## src/rtl/apb2lb_timeout.sv

```systemverilog
// APB-to-local-bus bridge with registered local-bus strobes, wait-state handshaking
// and a bus-timeout watchdog. Every output comes straight from a flop.
module apb2lb_timeout #(
  parameter int unsigned ADDR_W  = 16,
  parameter int unsigned DATA_W  = 32,
  localparam int unsigned STRB_W = DATA_W / 8,
  parameter int unsigned TIMEOUT = 255
) (
  input  logic              clk,
  input  logic              rst,
  // APB side
  input  logic              psel,
  input  logic              penable,
  input  logic              pwrite,
  input  logic [ADDR_W-1:0] paddr,
  input  logic [DATA_W-1:0] pwdata,
  input  logic [STRB_W-1:0] pstrb,
  output logic [DATA_W-1:0] prdata,
  output logic              pready,
  output logic              pslverr,
  // Local-bus write channel
  output logic [ADDR_W-1:0] waddr,
  output logic [DATA_W-1:0] wdata,
  output logic [STRB_W-1:0] wstrb,
  output logic              wen,
  input  logic              wready,
  // Local-bus read channel
  output logic [ADDR_W-1:0] raddr,
  output logic              ren,
  input  logic [DATA_W-1:0] rdata,
  input  logic              rvalid,
  // Status
  output logic [7:0]        tmo_cnt
);

  // A zero-width counter is illegal, so TIMEOUT=0 keeps a dummy 1-bit counter.
  localparam int unsigned CntW = (TIMEOUT > 0) ? $clog2(TIMEOUT + 1) : 1;
  localparam logic [CntW-1:0] CntLast = (TIMEOUT > 0) ? CntW'(TIMEOUT - 1) : '0;

  typedef enum logic [1:0] {StIdle, StWrWait, StRdWait, StResp} state_e;

  state_e            state_q, state_d;
  logic [CntW-1:0]   cnt_q, cnt_d;
  logic              pready_q, pready_d;
  logic              pslverr_q, pslverr_d;
  logic              wen_q, wen_d;
  logic              ren_q, ren_d;
  logic [DATA_W-1:0] prdata_q, prdata_d;
  logic [ADDR_W-1:0] waddr_q, waddr_d;
  logic [ADDR_W-1:0] raddr_q, raddr_d;
  logic [DATA_W-1:0] wdata_q, wdata_d;
  logic [STRB_W-1:0] wstrb_q, wstrb_d;
  logic [7:0]        tmo_q, tmo_d;
  logic              tmo_hit;

  // Watchdog fires on the TIMEOUT-th wait cycle without completion.
  assign tmo_hit = (TIMEOUT != 0) && (cnt_q == CntLast);

  // Next-state and registered-output logic.
  always_comb begin
    state_d   = state_q;
    cnt_d     = cnt_q;
    pready_d  = 1'b0;
    pslverr_d = 1'b0;
    wen_d     = 1'b0;
    ren_d     = 1'b0;
    prdata_d  = prdata_q;
    waddr_d   = waddr_q;
    raddr_d   = raddr_q;
    wdata_d   = wdata_q;
    wstrb_d   = wstrb_q;
    tmo_d     = tmo_q;

    unique case (state_q)
      StIdle: begin
        if (psel && !penable) begin
          waddr_d = paddr;
          raddr_d = paddr;
          wdata_d = pwdata;
          wstrb_d = pstrb;
          cnt_d   = '0;
          if (pwrite) begin
            state_d = StWrWait;
            wen_d   = 1'b1;
          end else begin
            state_d = StRdWait;
            ren_d   = 1'b1;
          end
        end
      end

      StWrWait: begin
        // wen is always high here, so wready alone marks completion.
        if (wready) begin
          state_d  = StResp;
          pready_d = 1'b1;
        end else begin
          cnt_d = cnt_q + CntW'(1);
          if (tmo_hit) begin
            state_d   = StResp;
            pready_d  = 1'b1;
            pslverr_d = 1'b1;
            if (tmo_q != 8'hFF) tmo_d = tmo_q + 8'd1;
          end else begin
            wen_d = 1'b1;
          end
        end
      end

      StRdWait: begin
        if (rvalid) begin
          state_d  = StResp;
          pready_d = 1'b1;
          prdata_d = rdata;
        end else begin
          cnt_d = cnt_q + CntW'(1);
          if (tmo_hit) begin
            state_d   = StResp;
            pready_d  = 1'b1;
            pslverr_d = 1'b1;
            prdata_d  = '0;
            if (tmo_q != 8'hFF) tmo_d = tmo_q + 8'd1;
          end
        end
      end

      StResp: begin
        state_d = StIdle;
      end

      default: begin
        state_d = StIdle;
      end
    endcase
  end

  // State and output registers with synchronous reset.
  always_ff @(posedge clk) begin
    if (rst) begin
      state_q   <= StIdle;
      cnt_q     <= '0;
      pready_q  <= 1'b0;
      pslverr_q <= 1'b0;
      wen_q     <= 1'b0;
      ren_q     <= 1'b0;
      prdata_q  <= '0;
      waddr_q   <= '0;
      raddr_q   <= '0;
      wdata_q   <= '0;
      wstrb_q   <= '0;
      tmo_q     <= '0;
    end else begin
      state_q   <= state_d;
      cnt_q     <= cnt_d;
      pready_q  <= pready_d;
      pslverr_q <= pslverr_d;
      wen_q     <= wen_d;
      ren_q     <= ren_d;
      prdata_q  <= prdata_d;
      waddr_q   <= waddr_d;
      raddr_q   <= raddr_d;
      wdata_q   <= wdata_d;
      wstrb_q   <= wstrb_d;
      tmo_q     <= tmo_d;
    end
  end

  assign prdata  = prdata_q;
  assign pready  = pready_q;
  assign pslverr = pslverr_q;
  assign waddr   = waddr_q;
  assign wdata   = wdata_q;
  assign wstrb   = wstrb_q;
  assign wen     = wen_q;
  assign raddr   = raddr_q;
  assign ren     = ren_q;
  assign tmo_cnt = tmo_q;

endmodule
```

## config.mk

```make
export PLATFORM = ihp-sg13g2
export DESIGN_NAME = apb2lb_timeout
export DESIGN_NICKNAME = d
export VERILOG_FILES = /design/src/rtl/apb2lb_timeout.sv
export SDC_FILE = /design/constraint.sdc
export NUM_CORES = 1
export LEC_CHECK = 0
export ABC_AREA = 1
export BUFFER_PORTS_ARGS = -buffer_cell sg13g2_buf_2
export CORE_UTILIZATION = 50
export DETAILED_ROUTE_END_ITERATION = 12
export PLACE_DENSITY_LB_ADDON = 0.12
export SLEW_MARGIN = 20
export SYNTH_ARGS = -nofsm -noshare
export SYNTH_HDL_FRONTEND = slang
export SYNTH_SLANG_ARGS = --single-unit
```

## constraint.sdc

```tcl
create_clock -name clk -period 1.57 [get_ports clk]
set_clock_uncertainty 0.15 [all_clocks]
set_input_delay 0.2355 -clock clk [delete_from_list [all_inputs] [get_ports clk]]
set_output_delay 0.2355 -clock clk [all_outputs]
set_load 0.02 [all_outputs]
```

Word level (Yosys, flattened, before mapping) --
Cells that the tools add are included.
Storage, ports and cells: logic and storage cells 64, bits in registers 106
Operators by class: bitwise operators 2, $add $sub $neg 2, mux-type cells 30, equal/unequal tests 8, reductions and logical operators 11
Operators by type and width (number):
- 2-to-1 mux 32 bit | 2
- 2-to-1 mux 8 bit | 7
- case mux 8 bit (3 select lines) | 1
- adder 8 x 1 -> 8 bit (second input constant) | 2
- case mux 8 bit (2 select lines) | 1
- 2-to-1 mux 1 bit | 10
- 2-to-1 mux 2 bit | 5
- == test 8 bit (second input constant) | 1
- inequality test 8 bit (second input constant) | 1
- case mux 2 bit (4 select lines) | 1
- inequality test 2 bit (second input constant) | 3
- case mux 1 bit (2 select lines) | 3
- == test 2 bit (second input constant) | 2
- AND reduction 2 bit | 2
- AND reduction 4 bit | 1
- nonzero test 2 bit | 2
- AND reduction 3 bit | 1
- nonzero test 3 bit | 1
- OR reduction 3 bit | 1
- == test 2 x 1 -> 1 bit (second input constant) | 1
- logical NOT 2 bit | 1
- NOT 1 bit | 2
- logical AND 1 bit | 1
- logical NOT 1 bit | 1

Longest topological paths before layout --
Gate-level depths: netlist (run 1).
word-level depth 5, mapped depth 11

Worst setup path before layout (run 1) --
OpenSTA, ideal clock, no wires.
path kind register to register, start reg tmo_q[0] (netlist: tmo_cnt[0]), end reg tmo_q[0] (netlist: tmo_cnt[0]), setup time 0.126 ns, arrival 0.963 ns, cell stages (with the launch flop) 8, slack 0.331 ns, required time 1.294 ns, period minus slack after synthesis 1.239 ns, cell sequence dfrbpq_1 > nand3_1 > nor3_2 > nand4_1 > buf_1 > nand2_2 > nand2_1 > a21oi_1
On the way: longest elaborated chain between the ends 5, elaborated cells between the ends (all ways) 7, those cells by class add/sub: 1; eq/ne: 1; mux: 5
RTL lines:
- from (decl) | RTL line 53 | logic [7:0] tmo_q, tmo_d;
- from (signal assigned) | RTL line 164 | tmo_q <= tmo_d;
- adder 8 x 1 -> 8 bit / inequality test 8 bit (equally long branches) | RTL line 103, 122
- 2-to-1 mux 8 bit | RTL line 103, 122
- 2-to-1 mux 8 bit * | RTL line 117 | if (tmo_hit) begin
- 2-to-1 mux 8 bit, on equally long branches | RTL line 111, 94
- case mux 8 bit (2 select lines) * | RTL line 74 | unique case (state_q)
Mark *: on every way between the ends. The rest lies on a longest branch, timed or not. The select of a mux whose other input is x is not followed. A chain may end at the register's enable or synchronous reset.

Final worst setup path (run 1) --
start reg state_q[1], end reg prdata_q[22] (netlist: prdata[22])
On the way: longest elaborated chain between the ends 2
RTL lines:
- from (decl) | RTL line 42 | state_e state_q, state_d;
- from (signal assigned) | RTL line 140 | state_q <= StIdle;
- from (signal assigned) | RTL line 153 | state_q <= state_d;
- == test 2 bit | RTL line 74
- AND reduction 2 bit (no source line)
- to (signal assigned) | RTL line 159 | prdata_q <= prdata_d;
- to (decl) | RTL line 48 | logic [DATA_W-1:0] prdata_q, prdata_d;
No other way between the ends.

==> impl_metrics.csv, run 1 <==
group,metric,value,unit
logic_synthesis,yosysMostFrequentCell,"dfrbpq_1",
logic_synthesis,ys_warn_count,1,
routing,routed-via-count,4772,
grt,grt_use_total,10.4,%
run_status,violations,"fanout limit",
pwr,ir_drop,12500,uV
placed_design,pre_cts_ws,0.214,ns
logic_synthesis,yosys-top-cells-count,"106 x dfrbpq_1, 99 x a21oi_1, 91 x nand2_1",
timing,fmax,705,MHz
floorplanning,die_height,166,um
routing,drc,0,
worst_hold_path,hold_path.class,"in -> reg",
timing,rsz0062_at_grt,"no",
grt,grt-ovfl-total,0,
worst_hold_path,hp-start,"penable",
timing,setup_violations,0,
grt,use_metal2,28.3,%
floorplanning,core,16800,um2
grt,grtUsagemetal4,0.0982,%
timing,fin_ws,0.151,ns
floorplanning,initial_core_util,51.3,%
timing,tns,0,ns
finish,n_antenna_cell,0,
routing,detail-route-antenna-nets,0,
clock_tree,htreeDepth,4,
critical_path,cp_data_arrival_time,1.47,ns
critical_path,r2r_slack,0.15,ns
timing,period_needed,1.42,ns
clock_tree,clock_path_buffers,2,
timing,hold_ws,0.0450,ns
logic_synthesis,synth_area_per_cell,16.1,um2
logic_synthesis,yosysUniqueCellTypes,22,
grt,grt_pass1_wl,32900,um
timing,worst_pin_slew,0.190,ns
run,maxCapViolations,0,
logic_synthesis,syn_area,8610,um2
pwr,power,0.00602,W
clock_tree,numCtsBuffers,17,
timing,fanout_violations,1,
worst_hold_path,hold_depth,4,
critical_path,r2r.worst_path.cells,8,
logic_synthesis,synth_area_leaders,"dfrbpq_1 60%, a21oi_1 10%, nand2_1 7.7%, o21ai_1 6.4%, inv_1 4.3%",
critical_path,timing.rr.end,"prdata[22]$_SDFFE_PP0P_",
logic_synthesis,syn_inst,536,
logic_synthesis,ys_seq_area_share,60.3,%
run_status,status,"complete, but fails checks",
routing,wl_per_cell,22.3,um
floorplanning,die_w,166,um
floorplanning,num_rows,34,
critical_path,start_kind,"flop",
clock_tree,path_clk_slew,0.04,ns
floorplanning,io_pins,203,
grt,antenna_found_initial,0,
critical_path,endpoint_kind,"flop",
routing,wirelength,21300,um
clock_tree,root_buffer,"buf_4",
finish,nNetsFinal,1042,
critical_path,required,1.62,ns
placed_design,hpwl,15200,um
timing,max_slew_margin,92.4,%
pwr,power_leakage,336,nW
grt,metal3_usage,14.7,%
floorplanning,dieArea,27600,um2
critical_path,critPathMaxFanout,8,
logic_synthesis,netlist.area_leader.share,60.3,%
timing,hold_viol,0,
grt,first_global_vias,4858,
logic_synthesis,yosysTopAreaCell,"dfrbpq_1",
floorplanning,tap_cells,0,
placed_design,gp_congestion,0.560,
placed_design,port_buffers,202,
logic_synthesis,ys_seq_elements,106,
critical_path,r2r-start,"state_q[1]$_SDFFE_PP0P_",
timing,maxSlewViolCount,0,
routing,avgViaCountPerCell,5.00,
pwr,power_density,458,nW/um2
routing,dr.pass1.iters,4,
grt,busiest_layer,"Metal2",
critical_path,startpoint,"state_q[1]$_SDFFE_PP0P_",
grt,grt_max_degree,17,
clock_tree,tritoncts,"done",
finish,drive_above_1_share,25.0,%
clock_tree,clock_latency,0.33,ns
clock_tree,cts.sinks,106,
routing,initialDrtViolationCount,226,
critical_path,path_class,"reg -> reg",
finish,area_growth,52.4,%
worst_hold_path,min_to,"state_q[0]$_SDFFE_PP0P_",
logic_synthesis,synth_flop_cell,"dfrbpq_1",
timing,post-route-period-util,90.4,%
==> layer usage <==
layer   share of wire [%]  routed length [um]
Metal5                  0                   0
Metal4                2.5                 527
Metal3                 41                8820
Metal2                 56               11900
==> sequential cells by signal, indices dropped and copies added, names as in the netlist, 2 cells and up <==
signal	flops
raddr	16
cnt_q	8
wstrb	4
state_q	2
wdata	32
prdata	32
tmo_cnt	8
==> kinds of logic (layout without fill, tap and decap cells) <==
logic type	count (synthesis)	after routing	synth area share (%)
AOI/OAI and AO/OA	162	162	17.1
DFF	106	106	60.3
and+or+nand+nor	146	146	13.3
other	1	106	0.0842
buffers and inverters	116	430	8.34
xor gates and xnor gates	5	5	0.842
==> metrics by stage <==
step	instance area [um2]	utilization (%)	instances
floorplan	9380	-	641
global placement	11300	67.1	844
detailed placement	11300	67.1	844
CTS	13100	78.2	955
global route	13100	78.2	955
finish	13100	78.2	955
==> power by group <==
group | internal, W | switching, W
Combinational | 0.000337 | 0.000382
Sequential | 0.00382 | 0.0000523
Clock | 0.000780 | 0.000641
Total | 0.00494 | 0.00108
==> layout by cell type, fill, tap and decap left out <==
master / instances
a21oi_1: 99
a21oi_2: 1
a22oi_1: 1
and2_1: 3
buf_1: 37
buf_2: 207
buf_4: 6
buf_8: 16
dfrbpq_1: 106
dlygate4sd3_1: 88
inv_1: 74
inv_2: 2
nand2_1: 90
nand2_2: 3
nand3_1: 8
nand4_1: 5
nor2_1: 22
nor2_2: 2
nor2b_1: 3
nor2b_2: 1
nor3_1: 8
nor3_2: 1
o21ai_1: 61
tiehi: 106
xnor2_1: 4
xor2_1: 1
==> worst max-delay path: stages (launching register included) <==
cell      delay [ns]
dfrbpq_1        0.21
inv_2           0.06
nor2_2          0.09
inv_2           0.06
nor2_2          0.10
buf_1           0.20
buf_1           0.20
nand2_1         0.11
a21oi_1         0.11
==> worst max path at each step <==
stage	end	depth (start not counted)
2_1_floorplan	tmo_cnt[0]$_SDFFE_PP0P_	7
3_3_place_gp	prdata[27]$_SDFFE_PP0P_	8
3_5_place_dp	prdata[8]$_SDFFE_PP0P_	8
4_1_cts	ren$_SDFF_PP0_	5
5_1_grt	prdata[12]$_SDFFE_PP0P_	8
6_report	prdata[22]$_SDFFE_PP0P_	8
==> what timing repair did <==
| action | CTS | global route |
|---|---|---|
| setup buffers | 0 | 0 |
| gates resized for setup | 0 | 1 |
| endpoints found under the setup margin | 0 | 1 |
| hold buffers | 88 | 0 |
| hold endpoints to repair | 90 | 0 |
==> layout make-up <==
type	instances	area, um2
Multi-Input combinational cell	313	2700
Clock inverter	6	32.7
Fill cell	668	3650
Clock buffer	17	392
Timing Repair Buffer	337	3660
Tie cell	106	769
Sequential cell	106	5190
Inverter	70	385
(Power assumes the default switching activity.)
==> inputs of run 2 (changes only) <==
--- a/config.mk
+++ b/config.mk
@@ -7,9 +7,12 @@
 export LEC_CHECK = 0
 export ABC_AREA = 1
 export BUFFER_PORTS_ARGS = -buffer_cell sg13g2_buf_2
+export CAP_MARGIN = 40
+export CORE_ASPECT_RATIO = 1.2
 export CORE_UTILIZATION = 50
 export DETAILED_ROUTE_END_ITERATION = 12
 export PLACE_DENSITY_LB_ADDON = 0.12
+export REMOVE_ABC_BUFFERS = 1
 export SLEW_MARGIN = 20
 export SYNTH_ARGS = -nofsm -noshare
 export SYNTH_HDL_FRONTEND = slang
==> impl_metrics.csv, run 2 (synthesis results as in run 1) <==
group,metric,value,unit
run_status,status,"complete, but fails checks",
run_status,violations,"fanout limit",
pwr,ir_drop,11400,uV
floorplanning,dieArea,27700,um2
grt,grt_use_total,10.8,%
critical_path,critical-path-top-delay-family,"buffers and inverters",
placed_design,hpwl,16700,um
clock_tree,path_clk_slew,0.03,ns
critical_path,required,1.58,ns
clock_tree,clock_path_buffers,2,
timing,fin_ws,0.0925,ns
timing,fanout_violations,1,
floorplanning,tap_cells,0,
placed_design,dpl-instance-area,11300,um2
finish,area_growth,54.3,%
timing,maxSlewViolCount,0,
clock_tree,tritoncts,"done",
placed_design,port_buffers,202,
finish,final_common_cell,"buf_2",
routing,routed-via-count,4917,
pwr,power,0.00691,W
routing,drc,0,
routing,avgViaCountPerCell,5.19,
finish,final_cell_mix,"211 x buf_2, 106 x dfrbpq_1, 106 x tiehi, 99 x a21oi_1, 91 x nand2_1",
floorplanning,io_pins,203,
clock_tree,root_buffer,"buf_8",
grt,antenna_found_initial,0,
worst_hold_path,hp-start,"pwdata[14]",
critical_path,crit_top_cell,"buf_2",
clock_tree,htreeDepth,4,
placed_design,gp_congestion,0.572,
critical_path,r2r_slack,0.16,ns
timing,max_slew_margin,92.3,%
grt,grt-ovfl-total,0,
finish,multiInputGateArea,2700,um2
critical_path,r2r.worst_path.cells,8,
grt,first_global_vias,4850,
timing,post-route-period-util,94.1,%
worst_hold_path,hold_path.class,"in -> reg",
routing,wirelength,22800,um
critical_path,start_kind,"primary input",
worst_hold_path,hold_depth,3,
pwr,power_leakage,327,nW
timing,hold_viol,0,
timing,period_needed,1.48,ns
routing,dr.pass1.iters,4,
grt,grt_pass1_wl,33700,um
critical_path,r2r-start,"state_q[1]$_SDFFE_PP0P_",
routing,detail-route-antenna-nets,0,
finish,n_antenna_cell,0,
critical_path,cp_data_arrival_time,1.48,ns
floorplanning,core,16700,um2
finish,fillers,646,
critical_path,path_cells,"dlygate4sd3_1, buf_2, inv_1, buf_2, buf_1, o21ai_1, a21oi_1",
pwr,power_density,519,nW/um2
finish,postLayoutCoreUtil,79.5,%
finish,regArea,5190,um2
placed_design,pre_cts_ws,0.198,ns
routing,wl_per_cell,24.0,um
clock_tree,cts.sinks,106,
floorplanning,die_height,179,um
run,maxCapViolations,0,
clock_tree,clock_latency,0.29,ns
floorplanning,initial_core_util,51.5,%
clock_tree,numCtsBuffers,17,
critical_path,endpoint_kind,"flop",
critical_path,path_buf_inv,5,
critical_path,worst_path_largest_cell_delay,0.36,ns
floorplanning,die_w,155,um
timing,setup_violations,0,
floorplanning,num_rows,37,
timing,fmax,677,MHz
grt,grt_max_degree,17,
clock_tree,postCtsSetupRepairBufs,0,
critical_path,path_class,"in -> reg",
critical_path,critPathMaxFanout,8,
finish,drive_above_1_share,25.0,%
critical_path,slowest_stage,"dlygate4sd3_1",
finish,nNetsFinal,1034,
critical_path,timing.rr.end,"prdata[22]$_SDFFE_PP0P_",
timing,worst_pin_slew,0.193,ns
worst_hold_path,min_to,"wdata[14]$_SDFFE_PP0P_",
timing,rsz0062_at_grt,"no",
finish,final_cell_area,13300,um2
routing,initialDrtViolationCount,197,
run 2: cell types whose count changed in the layout (fill, tap and decap cells not counted):
| cell | delta |
|---|---|
| buf_16 | +16 |
| buf_2 | +4 |
| nand2_2 | -1 |
| buf_1 | +4 |
| buf_8 | -15 |
| buf_4 | -6 |
| nand2_1 | +1 |
| dlygate4sd3_1 | -11 |
run 2: area by class of cell:
class	count	share of cell area [%]
sequential	106	39.1
timing repair buffer	329	26.1
multi-input combinational	313	20.3
tie	106	5.79
clock buffer	17	5.64
inverter	70	2.89
clock inverter	6	0.246
run 2: worst max-delay path by stage:
stage                                          to               startpoint  depth (start not counted)  slack, ns
after global placement      raddr[0]$_SDFFE_PP0P_                      rst                          6       0.24
after floorplan             raddr[0]$_SDFFE_PP0P_  state_q[0]$_SDFFE_PP0P_                          4      -0.84
after CTS                  wdata[24]$_SDFFE_PP0P_                      rst                          7       0.16
after detailed placement  tmo_cnt[4]$_SDFFE_PP0P_  tmo_cnt[0]$_SDFFE_PP0P_                          7       0.20
after global routing        raddr[9]$_SDFFE_PP0P_                      rst                          7       0.03
final                       raddr[9]$_SDFFE_PP0P_                      rst                          7       0.09
run 2: routing by layer:
metal | wire length (um) | GRT usage (%) | up-vias
Metal4 | 684 | 0.0999 | 0
Metal5 | 0 | 0 | -
Metal3 | 9120 | 15.5 | 149
Metal1 | - | - | 2521
Metal2 | 13000 | 29.4 | 2247
run 2: through the flow:
step                hold slack, ns  TNS, ns  instances
floorplan                    0.122   -44.88        595
global placement             0.125        0        847
detailed placement           0.127        0        847
CTS                        0.00325        0        943
global route               0.00732        0        947
finish                      0.0175        0        947
run 2: tightest hold or removal path, delay by kind of cell:
kind / cells / cell delay (ns)
buf+inv: 1 / 0.06
compound gates: 2 / 0.13
run 2: report_power, final:
| part | switching (W) | total, W | internal, W |
|---|---|---|---|
| sequential | 0.0000563 | 0.00389 | 0.00383 |
| combinational | 0.000390 | 0.000710 | 0.000320 |
| clock | 0.000772 | 0.00231 | 0.00154 |
| total | 0.00122 | 0.00691 | 0.00569 |
run 2: timing repair:
action / in CTS / in global routing
resized for setup: 0 / 0
hold buffers: 73 / 4
endpoints found under the hold margin: 72 / 4
==> inputs of run 3 (changes only) <==
==> constraint.sdc (replaced) <==
create_clock -name clk -period 1.9 [get_ports clk]
set_clock_uncertainty 0.15 [all_clocks]
set_input_delay 0.285 -clock clk [delete_from_list [all_inputs] [get_ports clk]]
set_output_delay 0.285 -clock clk [all_outputs]
set_load 0.02 [all_outputs]
==> impl_metrics.csv, run 3 (synthesis results as in run 1) <==
group,metric,value,unit
clock_tree,root_buffer,"buf_8",
critical_path,critical-path-top-delay-family,"buffers and inverters",
timing,tns,0,ns
critical_path,worst_path_largest_cell_delay,0.21,ns
critical_path,cp_data_arrival_time,1.51,ns
clock_tree,cts.sinks,106,
pwr,power_leakage,363,nW
grt,grt_pass1_wl,29100,um
routing,detail-route-antenna-nets,0,
run_status,status,"complete, but fails checks",
timing,fanout_violations,1,
placed_design,port_buffers,202,
routing,initialDrtViolationCount,260,
critical_path,required,1.91,ns
clock_tree,postCtsSetupRepairBufs,0,
routing,route.metal3.wl,8720,um
grt,grt_use_total,9.32,%
floorplanning,die_w,155,um
grt,first_global_vias,4337,
finish,final_cell_mix,"204 x buf_2, 106 x dfrbpq_1, 106 x tiehi, 99 x a21oi_1, 91 x nand2_1",
routing,wirelength,19300,um
routing,wl_metal4,487,um
clock_tree,htreeDepth,4,
clock_tree,tritoncts,"done",
routing,dr.pass1.iters,4,
floorplanning,core,16700,um2
timing,fmax,669,MHz
timing,max_slew_margin,88.1,%
timing,post-route-period-util,78.7,%
grt,grt_max_degree,17,
run_status,violations,"fanout limit",
critical_path,slowest_stage,"dfrbpq_1",
grt,antenna_found_initial,0,
finish,postLayoutCoreUtil,72.3,%
critical_path,crit_top_cell,"buf_1",
critical_path,path_cells,"inv_2, nor2_2, inv_2, nor2_2, buf_1, buf_1, buf_1, nand2_1, a21oi_1",
timing,rsz0062_at_grt,"no",
worst_hold_path,hold_path.class,"in -> reg",
routing,drc,0,
floorplanning,tap_cells,0,
timing,worst_pin_slew,0.298,ns
timing,setup_violations,0,
critical_path,endpoint_kind,"flop",
clock_tree,cts-hold-fix-buffers,5,
floorplanning,initial_core_util,51.5,%
finish,drive_above_1_share,26.4,%
clock_tree,clock_path_buffers,2,
timing,period_needed,1.49,ns
finish,nNetsFinal,957,
timing,maxSlewViolCount,0,
finish,fillers,797,
finish,final_common_cell,"buf_2",
placed_design,hpwl,15800,um
timing,hold_viol,0,
critical_path,critPathMaxFanout,8,
floorplanning,die_height,179,um
finish,area_growth,40.2,%
critical_path,path_buf_inv,5,
routing,wl_metal2,10100,um
routing,wl_per_cell,22.2,um
finish,n_antenna_cell,0,
routing,avgViaCountPerCell,4.95,
critical_path,path_class,"reg -> reg",
floorplanning,dieArea,27700,um2
floorplanning,num_rows,37,
pwr,ir_drop,6560,uV
clock_tree,path_clk_slew,0.03,ns
floorplanning,io_pins,203,
placed_design,gp_congestion,0.583,
clock_tree,clock_latency,0.30,ns
clock_tree,numCtsBuffers,17,
clock_tree,ctsResizeCount,0,
run,maxCapViolations,0,
critical_path,start_kind,"flop",
grt,grt-ovfl-total,0,
routing,routed-via-count,4309,
pwr,power_density,463,nW/um2
## run 3: cell count changes in the layout (fill, tap and decap cells not counted)
| cell | delta |
|---|---|
| buf_1 | +1 |
| buf_2 | -7 |
| dlygate4sd3_1 | -71 |
## run 3: cell type report
cell class / instances / area (um2) / area share [%]
Clock buffer: 17 / 749 / 6.20
Timing Repair Buffer: 252 / 2250 / 18.7
Multi-Input combinational cell: 313 / 2700 / 22.3
Inverter: 70 / 385 / 3.18
Sequential cell: 106 / 5190 / 43.0
Tie cell: 106 / 769 / 6.37
Clock inverter: 6 / 32.7 / 0.270
## run 3: path summary, 6_finish.rpt
path	startpoint	to	slack (ns)	depth (start not counted)
max	state_q[1]$_SDFFE_PP0P_	prdata[4]$_SDFFE_PP0P_	0.41	9
min	rst	ren$_SDFF_PP0_	0.01	2
max reg2reg	state_q[1]$_SDFFE_PP0P_	prdata[4]$_SDFFE_PP0P_	0.41	9
min reg2reg	wdata[18]$_SDFFE_PP0P_	wdata[18]$_SDFFE_PP0P_	0.13	2
## run 3: report_power, final
part / internal, W / switching (W)
registers: 0.00317 / 0.0000434
logic: 0.000182 / 0.000291
clock network: 0.00127 / 0.000635
## run 3: routing by layer
layer   global-route usage (%)  part of all wire [%]  vias to the layer above
Metal1                       -                     -                     2361
Metal2                    23.7                    52                     1871
Metal3                    14.7                    45                       77
Metal4                       0                   2.5                        0
Metal5                       0                     0                        -
## run 3: metrics by stage
step / hold WS (ns) / area, um2 / setup slack, ns / total power (W) / cells
after floorplan: 0.122 / 9040 / -0.536 / 0.00346 / 595
after global placement: 0.124 / 11200 / 0.422 / 0.00369 / 841
after detailed placement: 0.129 / 11200 / 0.390 / 0.00370 / 841
after CTS: 0.000888 / 12100 / 0.397 / 0.00561 / 869
after global routing: 0.000656 / 12100 / 0.267 / 0.00575 / 870
final: 0.0142 / 12100 / 0.405 / 0.00559 / 870
